This run uses the ASAP7 PDK with modified .lib files. The gates' delay, capacitance and power values were changed, so the results differ from those of the original ASAP7. The other PDK files (.lef, .gds, wire RC) are unchanged.

<file path="config.mk">
export PLATFORM = asap7
export DESIGN_NAME = mem_req_ctrl
export DESIGN_NICKNAME = d
export VERILOG_FILES = /design/src/rtl/mem_req_pkg.sv /design/src/rtl/mem_req_fifo.sv /design/src/rtl/mem_req_ctrl.sv
export SDC_FILE = /design/constraint.sdc
export NUM_CORES = 1
export LEC_CHECK = 0
export BC_NLDM_LIB_FILES = /design/modified/asap7sc7p5t_AO_RVT_FF_nldm_211120.lib /design/modified/asap7sc7p5t_INVBUF_RVT_FF_nldm_220122.lib /design/modified/asap7sc7p5t_OA_RVT_FF_nldm_211120.lib /design/modified/asap7sc7p5t_SIMPLE_RVT_FF_nldm_211120.lib /design/modified/asap7sc7p5t_SEQ_RVT_FF_nldm_220123.lib
export BUFFER_PORTS_ARGS = -buffer_cell BUFx2_ASAP7_75t_R
export CORE_ASPECT_RATIO = 2
export CORE_UTILIZATION = 51
export CORNER = BC
export CTS_BUF_LIST = BUFx16f_ASAP7_75t_R
export DETAILED_ROUTE_END_ITERATION = 12
export GPL_TIMING_DRIVEN = 0
export HOLD_SLACK_MARGIN = 10.0
export PLACE_DENSITY = 0.75
export SYNTH_ARGS = -nofsm -noshare
export SYNTH_HDL_FRONTEND = slang
export SYNTH_SLANG_ARGS = --single-unit
</file>
<file path="constraint.sdc">
# times in ps, capacitances in fF
create_clock -name clk -period 339 [get_ports clk]
set_input_delay 50.85 -clock clk [delete_from_list [all_inputs] [get_ports clk]]
set_output_delay 50.85 -clock clk [all_outputs]
set_load 5 [all_outputs]
</file>
<file path="src/rtl/mem_req_pkg.sv">
// Shared types for the memory request front-end: default widths, FSM state
// encoding, the buffered request record and the parity helper.
package mem_req_pkg;

    localparam int DEF_ADDR_W = 16;
    localparam int DEF_DATA_W = 8;

    typedef enum logic [1:0] {
        IDLE,
        WR,
        RD_WAIT,
        RESP
    } mem_ctrl_state_e;

    // One queued request. Field widths follow the package defaults.
    typedef struct packed {
        logic                  wr;
        logic [DEF_ADDR_W-1:0] addr;
        logic [DEF_DATA_W-1:0] wdata;
    } mem_req_t;

    // Even parity: the MSB must equal the XOR of the data bits.
    function automatic logic parity_ok(input logic [DEF_DATA_W:0] word);
        return word[DEF_DATA_W] == ^word[DEF_DATA_W-1:0];
    endfunction

endpackage

</file>
<file path="src/rtl/mem_req_fifo.sv">
// Synchronous request FIFO of mem_req_t records. The pointers carry one extra
// wrap bit, so full and empty come straight from registered state. The head
// entry is presented combinationally (show-ahead).
module mem_req_fifo
    import mem_req_pkg::*;
#(
    parameter int DEPTH = 4
) (
    input  logic     clk,
    input  logic     rst_n,
    input  logic     push,
    input  mem_req_t push_data,
    input  logic     pop,
    output mem_req_t head,
    output logic     full,
    output logic     empty
);

    localparam int PTR_W = $clog2(DEPTH);

    logic [PTR_W:0] wr_ptr;
    logic [PTR_W:0] rd_ptr;
    mem_req_t       entries [DEPTH];
    logic           do_push;
    logic           do_pop;

    assign empty = (wr_ptr == rd_ptr);
    assign full  = (wr_ptr[PTR_W] != rd_ptr[PTR_W]) &&
                   (wr_ptr[PTR_W-1:0] == rd_ptr[PTR_W-1:0]);

    // A push while full is legal when the head leaves in the same cycle.
    assign do_push = push && (!full || pop);
    assign do_pop  = pop && !empty;

    assign head = entries[rd_ptr[PTR_W-1:0]];

    // Pointer update; occupancy is implied by the pointer difference.
    always_ff @(posedge clk or negedge rst_n) begin
        if (!rst_n) begin
            wr_ptr <= '0;
            rd_ptr <= '0;
        end else begin
            // NOTE: non-blocking so every register samples pre-edge values.
            if (do_push) wr_ptr <= wr_ptr + (PTR_W+1)'(1);
            if (do_pop)  rd_ptr <= rd_ptr + (PTR_W+1)'(1);
        end
    end

    // Entry storage; contents are only visible once a pointer covers them.
    // NOTE: no reset on the storage array, it keeps it a plain RAM/regfile.
    always_ff @(posedge clk) begin
        if (do_push) entries[wr_ptr[PTR_W-1:0]] <= push_data;
    end

endmodule

</file>
<file path="src/rtl/mem_req_ctrl.sv">
// Request front-end for the parity memory. Requests arrive on a valid/ready
// port, queue in mem_req_fifo and are replayed one at a time onto the memory
// write/read strobes. Read words are parity-checked on the way back.
// Build option: define MEM_REQ_CTRL_ERR_CNT_EN to implement the saturating
// parity-error counter; otherwise err_count is tied to zero.
module mem_req_ctrl
    import mem_req_pkg::*;
#(
    parameter int ADDR_W   = DEF_ADDR_W,
    parameter int DATA_W   = DEF_DATA_W,
    parameter int DEPTH    = 4,
    parameter int READ_LAT = 1
) (
    input  logic              clk,
    input  logic              rst_n,
    input  logic              req_valid,
    output logic              req_ready,
    input  logic              req_wr,
    input  logic [ADDR_W-1:0] req_addr,
    input  logic [DATA_W-1:0] req_wdata,
    output logic              mem_write,
    output logic              mem_read,
    output logic [ADDR_W-1:0] mem_address,
    output logic [DATA_W-1:0] mem_data_in,
    input  logic [DATA_W:0]   mem_data_out,
    output logic              rsp_valid,
    output logic [DATA_W-1:0] rsp_data,
    output logic              rsp_perr,
    output logic              busy,
    output logic [15:0]       err_count
);

    localparam int CNT_W = (READ_LAT > 1) ? $clog2(READ_LAT) : 1;

    mem_ctrl_state_e state;
    mem_req_t        fifo_in;
    mem_req_t        head;
    logic            fifo_full;
    logic            fifo_empty;
    logic            fifo_pop;
    logic [CNT_W-1:0] rd_cnt;
    logic [DATA_W:0]  rd_word;

    assign fifo_in   = '{wr: req_wr, addr: req_addr, wdata: req_wdata};
    assign req_ready = !fifo_full;
    assign fifo_pop  = (state == IDLE) && !fifo_empty;

    mem_req_fifo #(
        .DEPTH (DEPTH)
    ) u_fifo (
        .clk       (clk),
        .rst_n     (rst_n),
        .push      (req_valid && req_ready),
        .push_data (fifo_in),
        .pop       (fifo_pop),
        .head      (head),
        .full      (fifo_full),
        .empty     (fifo_empty)
    );

    // Sequencer: issue one memory operation per request with an IDLE gap.
    always_ff @(posedge clk or negedge rst_n) begin
        if (!rst_n) begin
            state       <= IDLE;
            mem_write   <= 1'b0;
            mem_read    <= 1'b0;
            mem_address <= '0;
            mem_data_in <= '0;
            rd_cnt      <= '0;
            rd_word     <= '0;
            rsp_valid   <= 1'b0;
        end else begin
            mem_write <= 1'b0;
            rsp_valid <= 1'b0;
            unique case (state)
                IDLE: begin
                    if (!fifo_empty) begin
                        mem_address <= head.addr;
                        mem_data_in <= head.wdata;
                        if (head.wr) begin
                            mem_write <= 1'b1;
                            state     <= WR;
                        end else begin
                            mem_read <= 1'b1;
                            rd_cnt   <= CNT_W'(READ_LAT - 1);
                            state    <= RD_WAIT;
                        end
                    end
                end
                WR: begin
                    state <= IDLE;
                end
                RD_WAIT: begin
                    if (rd_cnt == '0) begin
                        rd_word   <= mem_data_out;
                        mem_read  <= 1'b0;
                        rsp_valid <= 1'b1;
                        state     <= RESP;
                    end else begin
                        rd_cnt <= rd_cnt - CNT_W'(1);
                    end
                end
                RESP: begin
                    state <= IDLE;
                end
            endcase
        end
    end

    assign rsp_data = rd_word[DATA_W-1:0];
    assign rsp_perr = !parity_ok(rd_word);
    assign busy     = (state != IDLE) || !fifo_empty;

`ifdef MEM_REQ_CTRL_ERR_CNT_EN
    logic [15:0] err_cnt_q;

    // Saturating count of responses that failed the parity check.
    always_ff @(posedge clk or negedge rst_n) begin
        if (!rst_n) begin
            err_cnt_q <= '0;
        end else if (rsp_valid && rsp_perr && (err_cnt_q != 16'hFFFF)) begin
            err_cnt_q <= err_cnt_q + 16'd1;
        end
    end

    assign err_count = err_cnt_q;
`else
    assign err_count = '0;
`endif

    a_strobe_mutex: assert property (@(posedge clk) disable iff (!rst_n)
        !(mem_write && mem_read));

endmodule
</file>
<file path="asap7_excerpts/config.mk">
# Excerpt of asap7/config.mk
# The design's config.mk overrides what is set with ?=.
export DONT_USE_CELLS          = *x1p*_ASAP7* *xp*_ASAP7*
export DONT_USE_CELLS          += SDF* ICG*
export IO_PLACER_H             ?= M4
export IO_PLACER_V             ?= M5
export MIN_ROUTING_LAYER       ?= M2
export MIN_CLK_ROUTING_LAYER   ?= M4
export MAX_ROUTING_LAYER       ?= M7
</file>
<file path="asap7_excerpts/tech.lef">
# Excerpt of asap7/lef/asap7_tech_1x_201209.lef
LAYER M1
  TYPE ROUTING ;
  DIRECTION VERTICAL ;
  PITCH 0.036 ;
  WIDTH 0.018 ;
END M1
LAYER M2
  TYPE ROUTING ;
  DIRECTION HORIZONTAL ;
  WIDTH 0.018 ;
  PITCH 0.045 0.036 ;
END M2
LAYER M3
  TYPE ROUTING ;
  DIRECTION VERTICAL ;
  PITCH 0.036 ;
  WIDTH 0.018 ;
END M3
LAYER M4
  TYPE ROUTING ;
  DIRECTION HORIZONTAL ;
  PITCH 0.048 ;
  WIDTH 0.024 ;
END M4
LAYER M5
  TYPE ROUTING ;
  DIRECTION VERTICAL ;
  PITCH 0.048 ;
  WIDTH 0.024 ;
END M5
LAYER M6
  TYPE ROUTING ;
  DIRECTION HORIZONTAL ;
  PITCH 0.064 ;
  WIDTH 0.032 ;
END M6
LAYER M7
  TYPE ROUTING ;
  DIRECTION VERTICAL ;
  PITCH 0.064 ;
  WIDTH 0.032 ;
  TYPE ROUTING ;
  DIRECTION VERTICAL ;
END M7
# Excerpt of asap7/lef/asap7sc7p5t_28_R_1x_220121a.lef
SITE asap7sc7p5t
  CLASS CORE ;
  SIZE 0.054 BY 0.270 ;
END asap7sc7p5t
</file>
<file path="asap7_excerpts/setRC.tcl">
# Excerpt of asap7/setRC.tcl
# Resistance in kohm and capacitance in fF, per um of wire. Final timing uses extracted values instead.
set_layer_rc -layer M2 -resistance 4.62311E-02 -capacitance 1.84542E-01
set_layer_rc -layer M3 -resistance 3.63251E-02 -capacitance 1.53955E-01
set_layer_rc -layer M4 -resistance 2.03083E-02 -capacitance 1.89434E-01
set_layer_rc -layer M5 -resistance 1.93005E-02 -capacitance 1.71593E-01
set_layer_rc -layer M6 -resistance 1.18619E-02 -capacitance 1.76146E-01
set_layer_rc -layer M7 -resistance 1.25311E-02 -capacitance 1.47030E-01
set_wire_rc -signal -resistance 3.23151E-02 -capacitance 1.73323E-01
set_wire_rc -clock -resistance 5.13971E-02 -capacitance 1.44549E-01
</file>
<file path="asap7_excerpts/modified/cells.lib">
/* Modified .lib (not the original ASAP7 values) */
/* An excerpt, not the whole library; the values are the modified ones that the flow read. It holds,
   for a selection of cell families, the type with the most instances after synthesis (run 1). It
   also covers part of the worst setup path after synthesis (run 1). Delay tables are given for some
   arcs of that path, cut to the rows and columns near its slews and loads. Of an arc's conditions,
   only those that set its delay on the path are kept. Further tables are examples, with their first
   few index points only. Units and nominal conditions, the same in each file, are given once. Other
   cells, attributes and tables are omitted. */
/* /design/modified/asap7sc7p5t_AO_RVT_FF_nldm_211120.lib (modified) */
library (asap7sc7p5t_AO_RVT_FF_nldm_211120) {
  delay_model : table_lookup;
  capacitive_load_unit (1,ff);
  leakage_power_unit : "1pW";
  time_unit : "1ps";
  voltage_unit : "1V";
  nom_voltage : 0.77;
  lu_table_template (delay_template_7x7_x1) {
    variable_1 : input_net_transition;
    variable_2 : total_output_net_capacitance;
  }
  cell (AO21x1_ASAP7_75t_R) {
    area : 0.08748;
    leakage_power () {
      value : 54.9501;
    }
    pin (Y) {
      direction : output;
      function : "(A1 * A2) + (B)";
      timing () {
        related_pin : "A1";
        timing_sense : positive_unate;
        timing_type : combinational;
        cell_rise (delay_template_7x7_x1) {
          index_1 ("5, 10, 20");
          index_2 ("0.72, 1.44, 2.88");
          values ( \
            "10.9519, 12.9723, 16.5911", \
            "11.7317, 13.7554, 17.3694", \
            "13.0228, 15.0835, 18.736" \
          );
        }
      }
    }
    pin (A1) {
      direction : input;
      capacitance : 0.638608;
      rise_capacitance : 0.638608;
      fall_capacitance : 0.629945;
    }
    pin (A2) {
      direction : input;
      capacitance : 0.653198;
      rise_capacitance : 0.653198;
      fall_capacitance : 0.653021;
    }
    pin (B) {
      direction : input;
      capacitance : 0.653497;
      rise_capacitance : 0.645623;
      fall_capacitance : 0.653497;
    }
  }
}
/* /design/modified/asap7sc7p5t_INVBUF_RVT_FF_nldm_220122.lib (modified) */
library (asap7sc7p5t_INVBUF_RVT_FF_nldm_211120) {
  lu_table_template (delay_template_7x7_x1) {
    variable_1 : input_net_transition;
    variable_2 : total_output_net_capacitance;
  }
  cell (BUFx2_ASAP7_75t_R) {
    area : 0.0729;
    leakage_power () {
      value : 54.7965;
    }
    pin (Y) {
      direction : output;
      function : "A";
    }
    pin (A) {
      direction : input;
      capacitance : 0.55396;
      rise_capacitance : 0.55396;
      fall_capacitance : 0.553638;
    }
  }
  cell (BUFx3_ASAP7_75t_R) {
    area : 0.08748;
    pin (Y) {
      direction : output;
      function : "A";
      timing () {
        related_pin : "A";
        timing_sense : positive_unate;
        timing_type : combinational;
        cell_rise (delay_template_7x7_x1) {
          index_1 ("5, 10");
          index_2 ("2.88, 5.76");
          values ( \
            "11.6782, 14.2283", \
            "13.0043, 15.5447" \
          );
        }
      }
    }
    pin (A) {
      direction : input;
      capacitance : 0.665772;
      rise_capacitance : 0.665631;
      fall_capacitance : 0.665772;
    }
  }
  cell (INVx1_ASAP7_75t_R) {
    area : 0.04374;
    leakage_power () {
      value : 30.0069;
    }
    pin (Y) {
      direction : output;
      function : "!A";
      timing () {
        related_pin : "A";
        timing_sense : negative_unate;
        timing_type : combinational;
        cell_rise (delay_template_7x7_x1) {
          index_1 ("5, 10, 20");
          index_2 ("1.44, 2.88, 5.76, 11.52");
          values ( \
            "6.39499, 9.84474, 16.6489, 30.2499", \
            "7.89517, 11.3294, 18.169, 31.7426", \
            "10.3991, 14.4669, 21.3101, 34.8405" \
          );
        }
      }
    }
    pin (A) {
      direction : input;
      capacitance : 0.820459;
      rise_capacitance : 0.820414;
      fall_capacitance : 0.820459;
    }
  }
}
/* /design/modified/asap7sc7p5t_OA_RVT_FF_nldm_211120.lib (modified) */
library (asap7sc7p5t_OA_RVT_FF_nldm_211120) {
  lu_table_template (delay_template_7x7_x1) {
    variable_1 : input_net_transition;
    variable_2 : total_output_net_capacitance;
  }
  power_lut_template (power_template_7x7_x1) {
    variable_1 : input_transition_time;
    variable_2 : total_output_net_capacitance;
  }
  cell (OAI22x1_ASAP7_75t_R) {
    area : 0.1458;
    leakage_power () {
      value : 106.869;
    }
    pin (Y) {
      direction : output;
      function : "(!A1 * !A2) + (!B1 * !B2)";
      timing () {
        related_pin : "A1";
        timing_sense : negative_unate;
        timing_type : combinational;
        cell_rise (delay_template_7x7_x1) {
          index_1 ("5, 10");
          index_2 ("0.72, 1.44, 2.88");
          values ( \
            "5.11614, 6.48319, 9.11932", \
            "5.87167, 7.23472, 9.90316" \
          );
        }
      }
      internal_power () {
        related_pin : "B2";
        when : "(!A1 * A2 * !B1)";
        rise_power (power_template_7x7_x1) {
          index_1 ("5, 10");
          index_2 ("0.72, 1.44");
          values ( \
            "0.645238, 0.64695", \
            "0.634181, 0.63471" \
          );
        }
      }
    }
    pin (A1) {
      direction : input;
      capacitance : 1.19764;
      rise_capacitance : 1.18129;
      fall_capacitance : 1.19764;
    }
    pin (A2) {
      direction : input;
      capacitance : 1.33519;
      rise_capacitance : 1.33519;
      fall_capacitance : 1.33423;
    }
    pin (B1) {
      direction : input;
      capacitance : 1.10439;
      rise_capacitance : 1.10301;
      fall_capacitance : 1.10439;
    }
    pin (B2) {
      direction : input;
      capacitance : 1.24926;
      rise_capacitance : 1.24926;
      fall_capacitance : 1.23281;
    }
  }
}
/* /design/modified/asap7sc7p5t_SIMPLE_RVT_FF_nldm_211120.lib (modified) */
library (asap7sc7p5t_SIMPLE_RVT_FF_nldm_250407) {
  lu_table_template (delay_template_7x7) {
    variable_1 : input_net_transition;
    variable_2 : total_output_net_capacitance;
  }
  power_lut_template (power_template_7x7) {
    variable_1 : input_transition_time;
    variable_2 : total_output_net_capacitance;
  }
  cell (AND3x1_ASAP7_75t_R) {
    area : 0.08748;
    cell_leakage_power : 44.4928;
    leakage_power () {
      value : 44.4928;
    }
    pin (Y) {
      direction : output;
      function : "(A * B * C)";
      timing () {
        related_pin : "A";
        timing_sense : positive_unate;
        timing_type : combinational;
        cell_rise (delay_template_7x7) {
          index_1 ("5, 10, 20");
          index_2 ("0.72, 1.44, 2.88");
          values ( \
            "14.5913, 16.9628, 21.0122", \
            "15.7546, 18.1128, 22.156", \
            "18.0604, 20.431, 24.4869" \
          );
        }
      }
    }
    pin (A) {
      direction : input;
      capacitance : 0.836252;
      rise_capacitance : 0.8351;
      fall_capacitance : 0.836252;
    }
    pin (B) {
      direction : input;
      capacitance : 0.783932;
      rise_capacitance : 0.783932;
      fall_capacitance : 0.769633;
    }
    pin (C) {
      direction : input;
      capacitance : 0.826134;
      rise_capacitance : 0.826134;
      fall_capacitance : 0.810852;
    }
  }
  cell (NAND2x1_ASAP7_75t_R) {
    area : 0.08748;
    cell_leakage_power : 41.623;
    leakage_power () {
      value : 41.623;
    }
    pin (Y) {
      direction : output;
      function : "(!A) + (!B)";
      internal_power () {
        related_pin : "B";
        rise_power (power_template_7x7) {
          index_1 ("5, 10, 20");
          index_2 ("0.72, 1.44, 2.88");
          values ( \
            "0.31856, 0.348289, 0.375491", \
            "0.290546, 0.316339, 0.34634", \
            "0.280642, 0.296072, 0.316773" \
          );
        }
      }
    }
    pin (A) {
      direction : input;
      capacitance : 1.24083;
      rise_capacitance : 1.24083;
      fall_capacitance : 1.20211;
    }
    pin (B) {
      direction : input;
      capacitance : 1.24263;
      rise_capacitance : 1.24078;
      fall_capacitance : 1.24263;
    }
  }
  cell (NAND3x1_ASAP7_75t_R) {
    area : 0.16038;
    pin (Y) {
      direction : output;
      function : "(!A) + (!B) + (!C)";
      timing () {
        related_pin : "B";
        timing_sense : negative_unate;
        timing_type : combinational;
        cell_rise (delay_template_7x7) {
          index_1 ("5, 10");
          index_2 ("0.72, 1.44, 2.88, 5.76");
          values ( \
            "8.3674, 10.1971, 13.7406, 20.6839", \
            "9.76158, 11.606, 15.1871, 22.1795" \
          );
        }
      }
    }
    pin (A) {
      direction : input;
      capacitance : 1.63378;
      rise_capacitance : 1.62871;
      fall_capacitance : 1.63378;
    }
    pin (B) {
      direction : input;
      capacitance : 1.58925;
      rise_capacitance : 1.58925;
      fall_capacitance : 1.53764;
    }
    pin (C) {
      direction : input;
      capacitance : 1.53342;
      rise_capacitance : 1.53342;
      fall_capacitance : 1.47627;
    }
  }
  cell (NOR2x1_ASAP7_75t_R) {
    area : 0.08748;
    cell_leakage_power : 33.4872;
    leakage_power () {
      value : 33.4872;
    }
    pin (Y) {
      direction : output;
      function : "(!A * !B)";
      timing () {
        related_pin : "A";
        timing_sense : negative_unate;
        timing_type : combinational;
        cell_fall (delay_template_7x7) {
          index_1 ("20, 40");
          index_2 ("0.72, 1.44");
          values ( \
            "6.13804, 7.4401", \
            "7.90111, 9.61459" \
          );
        }
      }
    }
    pin (A) {
      direction : input;
      capacitance : 1.49253;
      rise_capacitance : 1.44227;
      fall_capacitance : 1.49253;
    }
    pin (B) {
      direction : input;
      capacitance : 1.51274;
      rise_capacitance : 1.51274;
      fall_capacitance : 1.51006;
    }
  }
  cell (OR3x1_ASAP7_75t_R) {
    area : 0.08748;
    cell_leakage_power : 72.0786;
    leakage_power () {
      value : 72.0786;
    }
    pin (Y) {
      direction : output;
      function : "(A) + (B) + (C)";
      timing () {
        related_pin : "A";
        timing_sense : positive_unate;
        timing_type : combinational;
        cell_rise (delay_template_7x7) {
          index_1 ("5, 10, 20");
          index_2 ("0.72, 1.44, 2.88");
          values ( \
            "7.38929, 8.92891, 11.8147", \
            "8.43023, 9.9718, 12.8631", \
            "9.85206, 11.4158, 14.3468" \
          );
        }
      }
    }
    pin (A) {
      direction : input;
      capacitance : 0.908636;
      rise_capacitance : 0.908636;
      fall_capacitance : 0.906929;
    }
    pin (B) {
      direction : input;
      capacitance : 0.85233;
      rise_capacitance : 0.836029;
      fall_capacitance : 0.85233;
    }
    pin (C) {
      direction : input;
      capacitance : 0.898313;
      rise_capacitance : 0.880097;
      fall_capacitance : 0.898313;
    }
  }
  cell (TIEHIx1_ASAP7_75t_R) {
    area : 0.04374;
    cell_leakage_power : 0.44972;
    leakage_power () {
      value : 0.44972;
    }
    pin (H) {
      direction : output;
      function : "1";
    }
  }
  cell (XNOR2x2_ASAP7_75t_R) {
    area : 0.16038;
    cell_leakage_power : 117.317;
    leakage_power () {
      value : 117.317;
    }
    pin (Y) {
      direction : output;
      function : "(A * B) + (!A * !B)";
      timing () {
        related_pin : "A";
        timing_sense : negative_unate;
        timing_type : combinational;
        when : "!B";
        cell_fall (delay_template_7x7) {
          index_1 ("10, 20");
          index_2 ("1.44, 2.88, 5.76");
          values ( \
            "18.3503, 20.1798, 23.1947", \
            "20.0457, 21.8671, 24.8824" \
          );
        }
      }
    }
    pin (A) {
      direction : input;
      capacitance : 1.02813;
      rise_capacitance : 1.02204;
      fall_capacitance : 1.02813;
    }
    pin (B) {
      direction : input;
      capacitance : 0.963623;
      rise_capacitance : 0.963623;
      fall_capacitance : 0.872306;
    }
  }
}
/* /design/modified/asap7sc7p5t_SEQ_RVT_FF_nldm_220123.lib (modified) */
library (asap7sc7p5t_SEQ_RVT_FF_nldm_220123) {
  lu_table_template (delay_template_7x7) {
    variable_1 : input_net_transition;
    variable_2 : total_output_net_capacitance;
  }
  power_lut_template (passive_power_template_7x1) {
    variable_1 : input_transition_time;
  }
  cell (DFFASRHQNx1_ASAP7_75t_R) {
    area : 0.37908;
    pin (QN) {
      direction : output;
      function : "IQN";
      timing () {
        related_pin : "CLK";
        timing_sense : non_unate;
        timing_type : rising_edge;
        cell_rise (delay_template_7x7) {
          index_1 ("5, 10, 20");
          index_2 ("0.72, 1.44");
          values ( \
            "18.8414, 20.6427", \
            "19.6141, 21.4205", \
            "20.9951, 22.8017" \
          );
        }
      }
    }
    pin (CLK) {
      direction : input;
      capacitance : 0.588688;
      rise_capacitance : 0.588688;
      fall_capacitance : 0.588461;
    }
    pin (D) {
      direction : input;
      capacitance : 0.729412;
      rise_capacitance : 0.729412;
      fall_capacitance : 0.725998;
    }
    pin (RESETN) {
      direction : input;
      capacitance : 0.939404;
      rise_capacitance : 0.939404;
      fall_capacitance : 0.936355;
    }
    pin (SETN) {
      direction : input;
      capacitance : 1.36242;
      rise_capacitance : 1.35967;
      fall_capacitance : 1.36242;
    }
    ff (IQN,IQNN) {
      clear : "!SETN";
      clocked_on : "CLK";
      next_state : "!D";
      preset : "!RESETN";
    }
  }
  cell (DFFHQNx1_ASAP7_75t_R) {
    area : 0.2916;
    leakage_power () {
      value : 131.107;
    }
    pin (QN) {
      direction : output;
      function : "IQN";
    }
    pin (CLK) {
      direction : input;
      capacitance : 0.610752;
      rise_capacitance : 0.605415;
      fall_capacitance : 0.610752;
      internal_power () {
        when : "(!D * !QN)";
        fall_power (passive_power_template_7x1) {
          index_1 ("5, 10");
          values ( \
            "0.875926, 0.868855" \
          );
        }
      }
    }
    pin (D) {
      direction : input;
      capacitance : 0.726979;
      rise_capacitance : 0.726979;
      fall_capacitance : 0.72453;
    }
    ff (IQN,IQNN) {
      clocked_on : "CLK";
      next_state : "!D";
    }
  }
}
</file>
(results with the modified .lib)
-- Word-level counts from Yosys, hierarchy flattened
Memory sizes are Yosys's and may differ from the RTL's.
Index checks and enable logic that the tools add are counted.
- add/subtract/negate cells: 3
- equality and inequality tests: 10
- multiplexer cells: 19
- bitwise logic cells: 2
- reductions and logical operators: 20
- operators with widths (operator ; number):
    two-way mux 1 bit ; 13
    parity 8 bit ; 1
    adder 3 x 1 -> 3 bit, second input constant ; 2
    two-way mux 2 bit ; 3
    inequality test 2 bit, second input constant ; 3
    case mux 2 bit (3 select lines) ; 1
    AND reduction 2 bit ; 3
    logical AND 1 bit ; 5
    equality test 2 bit, second input constant ; 2
    case mux 1 bit (2 select lines) ; 2
    AND reduction 4 bit ; 1
    nonzero test 2 bit ; 2
    equality test 3 bit ; 1
    logical NOT 1 bit ; 3
    AND reduction 3 bit ; 1
    equality test 2 x 1 -> 1 bit, second input constant ; 1
    equality test 2 bit ; 1
    logical NOT 2 bit ; 1
    logical OR 1 bit ; 2
    inverter 1 bit ; 2
    OR reduction 2 bit ; 1
    equality test 1 bit ; 1
    inequality test 1 bit ; 1
    subtractor 1 bit, second input constant ; 1
- bits in registers: 45
- bits in writable memories: 100
- output and inout bits: 54
- word-level logic and storage cells: 65
- memories kept: 1
- memories (name ; words ; width ; rd ports ; clocked after memory_dff ; write ports ; RTL line ; RTL):
    u_fifo.entries ; 4 ; 25 ; 1 ; 0 ; 1 ; mem_req_fifo.sv:23 ; mem_req_t entries [DEPTH];

-- Depth between registers and ports, before layout
Gate-level depths: netlist (run 1).
- depth in word-level cells: 7
- depth in mapped cells: 8
- gate-level depth less buffers: 4

-- Cells and area by module
Synthesis (run 1) repeated with hierarchy kept, for this count alone.
- cell total of the unflattened synthesis: 813
- area total of the unflattened synthesis: 102.104 um2
- by module, submodules not included (module ; times used ; cells an instance ; area each (um2) ; seq. area each (um2)):
    mem_req_fifo ; 1 ; 617 ; 74.620 ; 31.434
    mem_req_ctrl ; 1 ; 196 ; 27.483 ; 14.405

-- Least setup slack after synthesis (run 1)
No wires, ideal clock.
- path type: register to output
- from: register u_fifo.wr_ptr[1]
- to: output port busy
- data arrival time: 102.1 ps
- setup slack: 186.1 ps
- cell stages (with the launch flop): 7
- buffers on the path: 2
- cells stage by stage: DFFASRHQNx1 > BUFx3 > BUFx6f > XNOR2x2 > NAND3x1 > NOR2x1 > INVx1
- cells in the longest elaborated chain, start to end: 3
- RTL lines (element ; RTL line ; RTL):
    start, declared ; mem_req_fifo.sv:21 ; logic [PTR_W:0] wr_ptr;
    start signal, assigned ; mem_req_fifo.sv:44 ; if (do_push) wr_ptr <= wr_ptr + (PTR_W+1)'(1);
    equality test 3 bit ; mem_req_fifo.sv:27 ; assign empty = (wr_ptr == rd_ptr);
    logical NOT 1 bit ; mem_req_ctrl.sv:112 ; assign busy = (state != IDLE) || !fifo_empty;
    logical OR 1 bit ; mem_req_ctrl.sv:112 ;
    end, declared ; mem_req_ctrl.sv:29 ; output logic busy,
Every way passes these cells.

-- Worst setup path in the final report (run 1)
Same ends and word-level chain as after synthesis.

-- Use of the excerpt's cells after synthesis (run 1)
- cells by type (cell type ; number ; total area (um2)):
    INVx1 ; 115 ; 5.030
    NAND2x1 ; 104 ; 9.098
    DFFHQNx1 ; 100 ; 29.160
    AO21x1 ; 59 ; 5.161
    BUFx2 ; 57 ; 4.155
    AND3x1 ; 52 ; 4.549
    OAI22x1 ; 50 ; 7.290
    DFFASRHQNx1 ; 44 ; 16.680
    OR3x1 ; 27 ; 2.362
    XNOR2x2 ; 15 ; 2.406
    BUFx3 ; 15 ; 1.312
    NOR2x1 ; 11 ; 0.962
    NAND3x1 ; 1 ; 0.160
    TIEHIx1 ; 1 ; 0.044
    other types (15) ; 100 ; 11.751
    total ; 751 ; 100.121

-- Slew, load and delay along the worst setup path after synthesis (run 1)
No wires, ideal clock.
- path type: register to output
- clock arrival at the launching flip-flop: 0.0 ps
- arc by arc (cell type ; timing arc ; edges ; input slew (ps) ; fanout ; output load (fF) ; arc delay (ps) ; arrival at the output (ps)):
    DFFASRHQNx1 ; CLK to QN ; rise to rise ; 0.0 ; 1 ; 0.67 ; 17.9 ; 17.9
    BUFx3 ; A to Y ; rise to rise ; 6.7 ; 3 ; 4.48 ; 13.5 ; 31.5
    BUFx6f ; A to Y ; rise to rise ; 10.7 ; 10 ; 9.86 ; 14.7 ; 46.2
    XNOR2x2 ; A to Y ; rise to fall ; 11.7 ; 3 ; 3.50 ; 21.1 ; 67.3
    NAND3x1 ; B to Y ; fall to rise ; 9.7 ; 2 ; 2.08 ; 13.1 ; 80.4
    NOR2x1 ; A to Y ; rise to fall ; 20.2 ; 1 ; 0.82 ; 6.3 ; 86.7
    INVx1 ; A to Y ; fall to rise ; 6.7 ; 1 ; 5.00 ; 15.4 ; 102.1
- data arrival time: 102.1 ps
- required time: 288.1 ps
- setup slack: 186.1 ps

(results with the modified .lib)
==> results of run 1 <==
final timing paths:
| kind | to | slack (ps) | start |
|---|---|---|---|
| setup reg to reg | u_fifo.entries[0][22] | 182 | u_fifo.rd_ptr[1] |
| hold reg to reg | u_fifo.entries[1][17] | 19 | u_fifo.entries[1][17] |
| max in group asynchronous | mem_address[4] | 256 | rst_n |
| min in group asynchronous | rd_word[2] | 51 | rst_n |
| hold / removal | u_fifo.entries[1][17] | 19 | u_fifo.entries[1][17] |
| setup / recovery | busy | 136 | u_fifo.wr_ptr[1] |
metrics by stage:
step	std cells	area, sq um	setup slack [ps]
global route	1061	120	128
floorplan	809	103	186
detailed placement	1029	112	176
global placement	1029	112	177
finish	1061	120	136
CTS	1061	120	134
placed cells by master, fill, tap and decap left out, drive strengths merged, types with 2 or more instances in the layout:
master       n
AND2         4
AND3        52
AO21        59
AOI21        2
BUF        174
DFFASRHQN   44
DFFHQN     100
INV        127
NAND2      104
NOR2        11
OA21        28
OA211       50
OAI22       50
OR3         27
TIEHI       44
TIELO       16
XNOR2       15
XOR2         3
registers in the layout (all words and copies together), names as in the netlist:
name	count
mem_data_in	8
state	2
u_fifo.rd_ptr	3
u_fifo.wr_ptr	3
rsp_valid	1
mem_read	1
u_fifo.entries	100
rd_word	9
mem_write	1
mem_address	16
power by group through the flow:
| stage | Sequential [mW] | Combinational, mW | Clock (mW) |
|---|---|---|---|
| 2_1_floorplan | 1.70 | 2.17 | 0 |
| 3_3_place_gp | 1.72 | 2.50 | 0 |
| 3_5_place_dp | 1.72 | 2.52 | 0 |
| 4_1_cts | 1.70 | 2.53 | 1.02 |
| 5_1_grt | 1.72 | 2.62 | 1.04 |
| 6_report | 1.70 | 2.53 | 1.02 |
cell families after synthesis:
kind of cell | after synthesis | share of synthesized area, %
xor gates and xnor gates | 18 | 2.91
other | 2 | 0.0874
buffers and inverters | 195 | 11.7
and+or+nand+nor | 200 | 17.6
AOI/OAI and AO/OA | 192 | 21.9
DFF | 144 | 45.8
worst max-delay path, stage by stage (launching register included):
cell and delay, ps:
DFFASRHQNx1 20, BUFx3 14, BUFx6f 15, XNOR2x2 22, NAND3x1 14, NOR2x1 6, INVx1 5, BUFx2 16
per-layer routing:
layer | global-route usage (%) | part of all wire, % | vias to the layer above
M7 | 0 | 0 | -
M6 | 0 | 0 | 0
M5 | 3.16 | 3.1 | 0
M4 | 2.89 | 9.7 | 68
M3 | 20.9 | 52 | 419
M2 | 22.2 | 35 | 3694
M1 | - | - | 2682
final cells by class:
cell class | instances | area (sq um)
sequential | 144 | 45.8
clock inverter | 11 | 0.904
timing repair buffer | 74 | 5.39
tap | 146 | 4.26
multi-input combinational | 410 | 42.4
inverter | 116 | 5.09
tie | 60 | 2.62
fill | 1042 | 73.8
clock buffer | 21 | 6.74
buffer | 79 | 6.66
==> run metrics, run 1 <==
Synth top cells by count INVx1, NAND2x1, DFFHQNx1; Worst-Margin Slew between 150 and 200 ps; DR pass1 iterations 4; combinational share of power between 40% and 50%; Horiz. Die Dim ~12 microns; final hold slack approximately 19 ps; Boundary Pins 91; Vias per Instance 6.47; CTS Root Cell BUFx16f; Routed WL 2.10 mm; Crit. End Element output pin; first-pass GRT wire length 3.25 mm; Power Total 5.25 mW; Post-CTS Setup Bufs 0; Tightest Hold Check Type flop to flop; Layout area overhead 19.8%; hold path depth 1; Skew-Pair Late Insertion Delay approximately 44 ps; Peak supply drop 13.8 mV; ys flop type DFFHQNx1; 1st-iter DRT viols 202; WS Path Type flop to output pin; layout cell share with drive strength beyond 1 31.0%; vias in the first global route 6,436; Worst-path clk slew 11 ps; cell-internal power 3.39 mW; cts repair resizes 0; wire length on M3 1.09 mm; CTS Hold Buffers Added 0; clock share of power 19.4%; DRC 0; Max Buffers Root-to-Sink 2; largest area contributor in the netlist DFFHQNx1; synthesized flop and latch total about 140; Yosys warning total 1; placer congestion estimate between 0.5 and 0.6; Worst R2R Path Depth 7; Die ar. 260 sq um; ANT cells 0; Rows 73; PD cells 43,700 nW/um^2; Syn Area/Cell 0.133 sq um; Critical Path RT 288 ps; CTS tree built; WL per Instance approximately 2.0 microns; routed via count 6,863; sw frac 35.3%; status complete, no violations; ANT nets after route 0; PortBufs 74; Leakage 51.6 nW; Final Util 61.9%; shortest period the worst path allows 203 ps; Slew Limit Fails 0; sw power 1.85 mW; nets 939; clock tree sinks roughly 140; mapped cell area 100 sq um; GRT Resource Usage Total about a tenth; Arr. time, crit path 152 ps; M4 wire length 204 microns; Final period util 59.9%; H-tree depth 4; Worst Clk Skew 5.18 ps; Setup-failing EPs final 0; Slew Limit Headroom roughly 50%; Vert. Die Dim 21.8 microns; Final HPWL DP about 1.5 mm; global route overflow 0; Seq/Total Area, Yosys 45.8%; most frequent cell after synthesis INVx1; post-synth top area share 29.1%; Core Footprint around 190 sq um; setup repair after global routing missed its margin false; Fin Setup TNS 0 ps; Max Fclk between 4 and 5 GHz; CTS Buf Count 17; share of power burned in registers 32.4%; Mapped Cells 751; CP max FO 10; Max-cap violations 0; largest net degree at the start of global routing 45; wire length on M2 737 microns; Initial Util between 50% and 60%; crit start category flop; top post-synthesis cells by area DFFHQNx1, DFFASRHQNx1, NAND2x1; async set-reset flop share out of synthesis a little over 30%; final hold vios 0; Cell variety after synth 29
No activity file was read; power rests on OpenSTA's default activity.
==> run 2, diff against run 1 <==
- clock period: 339 -> 210 ps (I/O delays scaled with it)
(results with the modified .lib)
==> run metrics, run 2 (synthesis gave the netlist of run 1 again) <==
status complete, no violations; Core Footprint 194 sq um (unchanged); WS Path Type flop to output pin; CTS Buf Count 17 (unchanged); Setup-failing EPs final 0 (unchanged); PD cells 69,400 nW/um^2 (+59%); shortest period the worst path allows 184 ps; CP max FO 10 (unchanged); CP max stage cell XNOR2x2; Critical R2R Launch u_fifo.rd_ptr[1]; hold path depth 3 (+2); Final HPWL DP 1.48 mm (unchanged); Max-cap violations 0 (unchanged); Max Fclk 5.44 GHz; Horiz. Die Dim 11.9 microns (unchanged); H-tree depth 4 (unchanged); vias in the first global route 6,593 (+2.4%); CTS tree built; Slew Limit Headroom 51.0% (+0.85 points); Worst R2R Path Depth 7 (unchanged); Final period util 87.5%; placer congestion estimate 0.568 (unchanged); Boundary Pins 91 (unchanged); crit-path cells BUFx3 -> BUFx6f -> XNOR2x2 -> NAND3x1 -> NOR2x1 -> INVx1 -> BUFx2; routed via count 7,051 (+2.7%); r2r setup slk 53 ps (-129 ps); first-pass GRT wire length 3.29 mm (+1.4%); layout cell share with drive strength beyond 1 33.3% (+2.3 points); PortBufs 74 (unchanged); global route overflow 0 (unchanged); Fin Setup TNS 0 ps (unchanged); Vert. Die Dim 21.8 microns (unchanged); Critical Path RT 179 ps (-110 ps); Layout area overhead 22.1%; Tightest Hold Check Type primary input to flop; Arr. time, crit path 152 ps (about the same); cts repair resizes 0 (unchanged); max incr delay on CP 22 ps (about the same); final hold vios 0 (unchanged); Worst Hold Launch req_wdata[7]; ANT cells 0 (unchanged); ANT nets after route 0 (unchanged); WL per Instance 1.94 microns (-2.0%); Initial Util 51.7% (unchanged); max reg flops 100 (unchanged); reg-to-reg critical path endpoint u_fifo.entries[0][22]; number of fill cells in the layout 1,045 (+0.29%); Skew-Pair Late Insertion Delay 44 ps (about the same); Crit. End Element output pin; Worst-Margin Slew 157 ps (-2.71 ps); crit start category flop; Register Area 45.8 sq um (unchanged); GRT Resource Usage Total 10.2% (+0.10 points); Die ar. 260 sq um (unchanged); DR pass1 iterations 4 (unchanged); Slew Limit Fails 0 (unchanged); Place WS 58.8 ps (-117 ps); Routed WL 2.12 mm (+0.91%); Multi-input gate area 42.4 sq um (unchanged); Hold Crit Endpoint u_fifo.entries[1][7]; PnR worst setup slack 26.3 ps (-110 ps); CTS Root Cell BUFx16f; clock tree sinks 144 (unchanged); Max Buffers Root-to-Sink 2 (unchanged); Leakage 52.4 nW (+1.6%); Vias per Instance 6.46 (-0.18%); Worst Clk Skew 5.32 ps (+0.137 ps); largest net degree at the start of global routing 45 (unchanged); Peak supply drop 22.1 mV (+61%); 1st-iter DRT viols 184 (-8.9%); most frequent cells in the layout BUFx2, INVx1, NAND2x1, DFFHQNx1, AO21x1; Post-CTS Setup Bufs 0 (unchanged); commonest non-fill, non-tap cell in the layout BUFx2; DRC 0 (unchanged); nets 970 (+3.3%); Worst-path clk slew 10 ps (about the same); Rows 73 (unchanged); setup repair after global routing missed its margin false
==> run 2: cell count changes in the layout (fill, tap and decap cells not counted) <==
cell	delta
BUFx2	+31
==> run 2: worst max-delay path: cells and delay by family (launching register included) <==
kind / cells / cell delay, ps
buffers and inverters: 4 / 49
xor gates and xnor gates: 1 / 22
and+or+nand+nor: 2 / 20
DFF: 1 / 19
==> run 2: through the flow <==
step           cells  total power, mW  util [%]  cell area [sq um]  hold WS (ps)
3_5_place_dp    1029             6.85      58.0                112          18.7
2_1_floorplan    809             6.25         -                103          18.2
6_report        1092             8.49      63.1                122          9.24
3_3_place_gp    1029             6.81      58.0                112          18.5
4_1_cts         1090             8.49      63.0                122          10.5
5_1_grt         1092             8.69      63.1                122          10.1
==> run 2: routing by layer <==
layer	vias to the layer above	share of wire [%]	global-route usage (%)	wire length [microns]
M2	3812	35	22.4	749
M7	-	0	0	0
M5	0	2.9	2.99	62
M1	2744	-	-	-
M3	425	52	21.4	1100
M4	70	9.4	2.81	198
M6	0	0	0	0
==> run 2: power breakdown <==
part	leakage (nW)	internal (mW)	total, mW	switching, mW
combinational	29.4	2.02	4.10	2.08
clock	4.92	1.08	1.64	0.555
sequential	18.2	2.39	2.75	0.360
total	52.4	5.49	8.49	2.99
==> run 2: worst max-delay path by stage <==
| stage | from | end | cells after the start |
|---|---|---|---|
| global route | u_fifo.wr_ptr[1] | busy | 7 |
| floorplan | u_fifo.wr_ptr[1] | mem_address[10] | 7 |
| global placement | u_fifo.wr_ptr[1] | u_fifo.entries[2][21] | 6 |
| detailed placement | u_fifo.wr_ptr[1] | u_fifo.entries[2][12] | 6 |
| CTS | u_fifo.wr_ptr[1] | busy | 7 |
| finish | u_fifo.wr_ptr[1] | busy | 7 |
==> run 2: what timing repair did <==
item | 4_1_cts | 5_1_grt
endpoints found under the setup margin | 0 | 0
endpoints found under the hold margin | 44 | 3
hold buffers | 29 | 2
==> run 2: area by class of cell <==
type,count,area share [%]
sequential,144,37.5
multi-input combinational,410,34.7
timing repair buffer,105,6.26
clock buffer,21,5.51
buffer,79,5.45
inverter,116,4.16
tap,146,3.48
tie,60,2.15
clock inverter,11,0.740
==> run 3, diff against run 2 <==
- SYNTH_HIERARCHICAL: default -> 1
- SYNTH_MINIMUM_KEEP_SIZE: default -> 0
(results with the modified .lib)
==> run metrics, run 3 <==
Cell variety after synth 28 (-3.4%); CTS Buf Count 17 (unchanged); DRC 0 (unchanged); Layout area overhead 21.7%; Max Buffers Root-to-Sink 2 (unchanged); status complete, no violations; max reg flops 100 (unchanged); Arr. time, crit path 241 ps (+89 ps); Synth top cells by count INVx1, AO21x1, DFFHQNx1; largest area contributor in the netlist DFFHQNx1; vias in the first global route 6,905 (+4.7%); Worst Hold Launch req_addr[0]; GRT Resource Usage Total 10.9% (+0.72 points); async set-reset flop share out of synthesis 30.6% (unchanged); Power Total 8.88 mW (+4.6%); first-pass GRT wire length 3.57 mm (+8.4%); WS Path Type flop to flop; Peak supply drop 41.0 mV (+85%); CP max FO 6 (-4); H-tree depth 4 (unchanged); Seq/Total Area, Yosys 44.9% (-0.89 points); Setup-failing EPs final 0 (unchanged); mapped cell area 102 sq um (+2.0%); ys flop type DFFHQNx1; synthesized flop and latch total 144 (unchanged); largest net degree at the start of global routing 45 (unchanged); dpl cells 1,090 (+5.9%); Worst Clk Skew 5.14 ps (-0.177 ps); crit-path cells XOR2x2 -> OR3x2 -> INVx2 -> INVx2 -> AND3x1 -> BUFx6f -> OR4x2 -> BUFx3 -> BUFx6f -> NAND2x2 -> BUFx6f -> AO21x2; Crit. End Element flop; Horiz. Die Dim 12.0 microns (+0.82%); Worst-Margin Slew 157 ps (+0.619 ps); Skew-Pair Late Insertion Delay 41 ps (-3 ps); Place WS -28.7 ps (-87.5 ps); Boundary Pins 91 (unchanged); most frequent cells in the layout INVx1, BUFx2, AO21x1, DFFHQNx1, AND3x1; final hold vios 0 (unchanged); CTS Root Cell BUFx16f; Worst Setup SP u_fifo/wr_ptr[2]; GR Util M4 2.64% (-0.17 points); Worst-path clk slew 10 ps (about the same); max incr delay on CP 26 ps (+4 ps); Initial Util 52.1% (+0.45 points); Slew Limit Headroom 50.8% (-0.19 points); global route overflow 0 (unchanged); routed via count 7,218 (+2.4%); Leakage 56.0 nW (+6.9%); placed cell area 115 sq um (+2.1%); Rows 73 (unchanged); DR pass1 iterations 4 (unchanged); placer congestion estimate 0.567 (-0.14%); post-synth top area share 28.6% (-0.57 points); Worst R2R Path Depth 12 (+5); most frequent cell after synthesis INVx1; Critical R2R Launch u_fifo/wr_ptr[2]; Routed WL 2.31 mm (+9.2%); shortest period the worst path allows 207 ps (+23.1 ps); ANT cells 0 (unchanged); cell area after layout 124 sq um (+1.6%); Mapped Cells 813 (+8.3%); Final period util 98.5% (+11 points); GR Util M3 26.3% (+4.9 points); Slew Limit Fails 0 (unchanged); Final Util 63.4% (+0.34 points); Vias per Instance 6.29 (-2.6%); PD cells 71,500 nW/um^2 (+2.9%); layout cell share with drive strength beyond 1 37.6% (+4.3 points); clock tree sinks 144 (unchanged); final hold slack 17.0 ps (+7.77 ps); Final HPWL DP 1.68 mm (+14%); Max-cap violations 0 (unchanged); CP max stage cell OR4x2; Fin Setup TNS 0 ps (unchanged); gr busiest metal M3; PnR worst setup slack 3.14 ps (-23.1 ps); PortBufs 74 (unchanged); nets 1,026 (+5.8%); WL per Instance 2.01 microns (+3.8%); Max Fclk 4.83 GHz (-11%); ANT nets after route 0 (unchanged); Tightest Hold Check Type primary input to flop; Core Footprint 196 sq um (+1.1%); CTS tree built; most frequent CP cell BUFx6f; final cell count without fillers 1,148 (+5.1%); number of fill cells in the layout 1,071 (+2.5%); Critical Path RT 244 ps (+66 ps); 1st-iter DRT viols 101 (-45%); commonest non-fill, non-tap cell in the layout INVx1; Die ar. 264 sq um (+1.7%); crit start category flop; hold path depth 3 (unchanged); Yosys warning total 33 (+32); GR Util M2 19.4% (-2.9 points); Vert. Die Dim 22.0 microns (+0.90%); Syn Area/Cell 0.126 sq um (-5.8%); top post-synthesis cells by area DFFHQNx1, DFFASRHQNx1, AO21x1
[run 3: cell count changes after synthesis, sizes merged, moves of 26 or more]
cell / change
NOR2: +26
AND3: +30
AO21: +99
NAND2: -76
INV: +32
OAI22: -49
[run 3: area by class of cell]
cell class	count	area, sq um	share of cell area, %
Sequential cell	144	45.8	36.9
Multi-Input combinational cell	438	42.0	33.8
Timing Repair Buffer	106	8.47	6.82
Buffer	74	7.41	5.96
Inverter	148	6.55	5.27
Clock buffer	19	6.09	4.91
Tap cell	146	4.26	3.43
Tie cell	60	2.62	2.11
Clock inverter	13	0.962	0.775
[run 3: final timing paths]
check / slack, ps / to
max reg2reg: 3 / u_fifo/entries[2][12]
min reg2reg: 21 / mem_read
min in group asynchronous: 25 / mem_data_in[2]
max in group asynchronous: 150 / mem_address[9]
min: 17 / u_fifo/entries[2][8]
max: 3 / u_fifo/entries[2][12]
[run 3: worst max-delay path, delay by kind of cell (launching register included)]
kind | cells | cell delay [ps]
xor+xnor | 1 | 18
flops | 1 | 25
compound gates | 1 | 13
simple gates | 4 | 72
buf+inv | 6 | 65
[run 3: cells by family (layout without fill, tap and decap cells)]
kind of cell           count (synthesis)  after routing  share of synthesized area [%]
AO/OA/AOI/OAI                        214            214                           20.4
flip-flops                           144            144                           44.9
XOR/XNOR                              18             18                           2.83
buffers and inverters                228            360                           13.9
other                                  3             60                          0.129
AND/OR/NAND/NOR                      206            206                           17.9
[run 3: timing repair]
item | 4_1_cts | 5_1_grt
gates cloned | 6 | 0
hold endpoints to repair | 9 | 0
resized for setup | 14 | 7
pin swaps | 4 | 4
setup buffers | 15 | 2
hold buffers | 9 | 0
endpoints found under the setup margin | 103 | 84
[run 3: layer usage]
| layer | part of all wire [%] | routed length [microns] | vias up |
|---|---|---|---|
| M7 | 0 | 0 | - |
| M6 | 0 | 0 | 0 |
| M5 | 3.8 | 88 | 0 |
| M4 | 6.8 | 157 | 62 |
| M3 | 57 | 1320 | 389 |
| M2 | 32 | 741 | 3900 |
| M1 | - | - | 2867 |
[run 3: power by group]
part | internal, mW | leakage (nW) | switching [mW]
Combinational | 2.55 | 33.7 | 2.17
Clock | 0.985 | 4.50 | 0.538
Sequential | 2.32 | 17.8 | 0.308
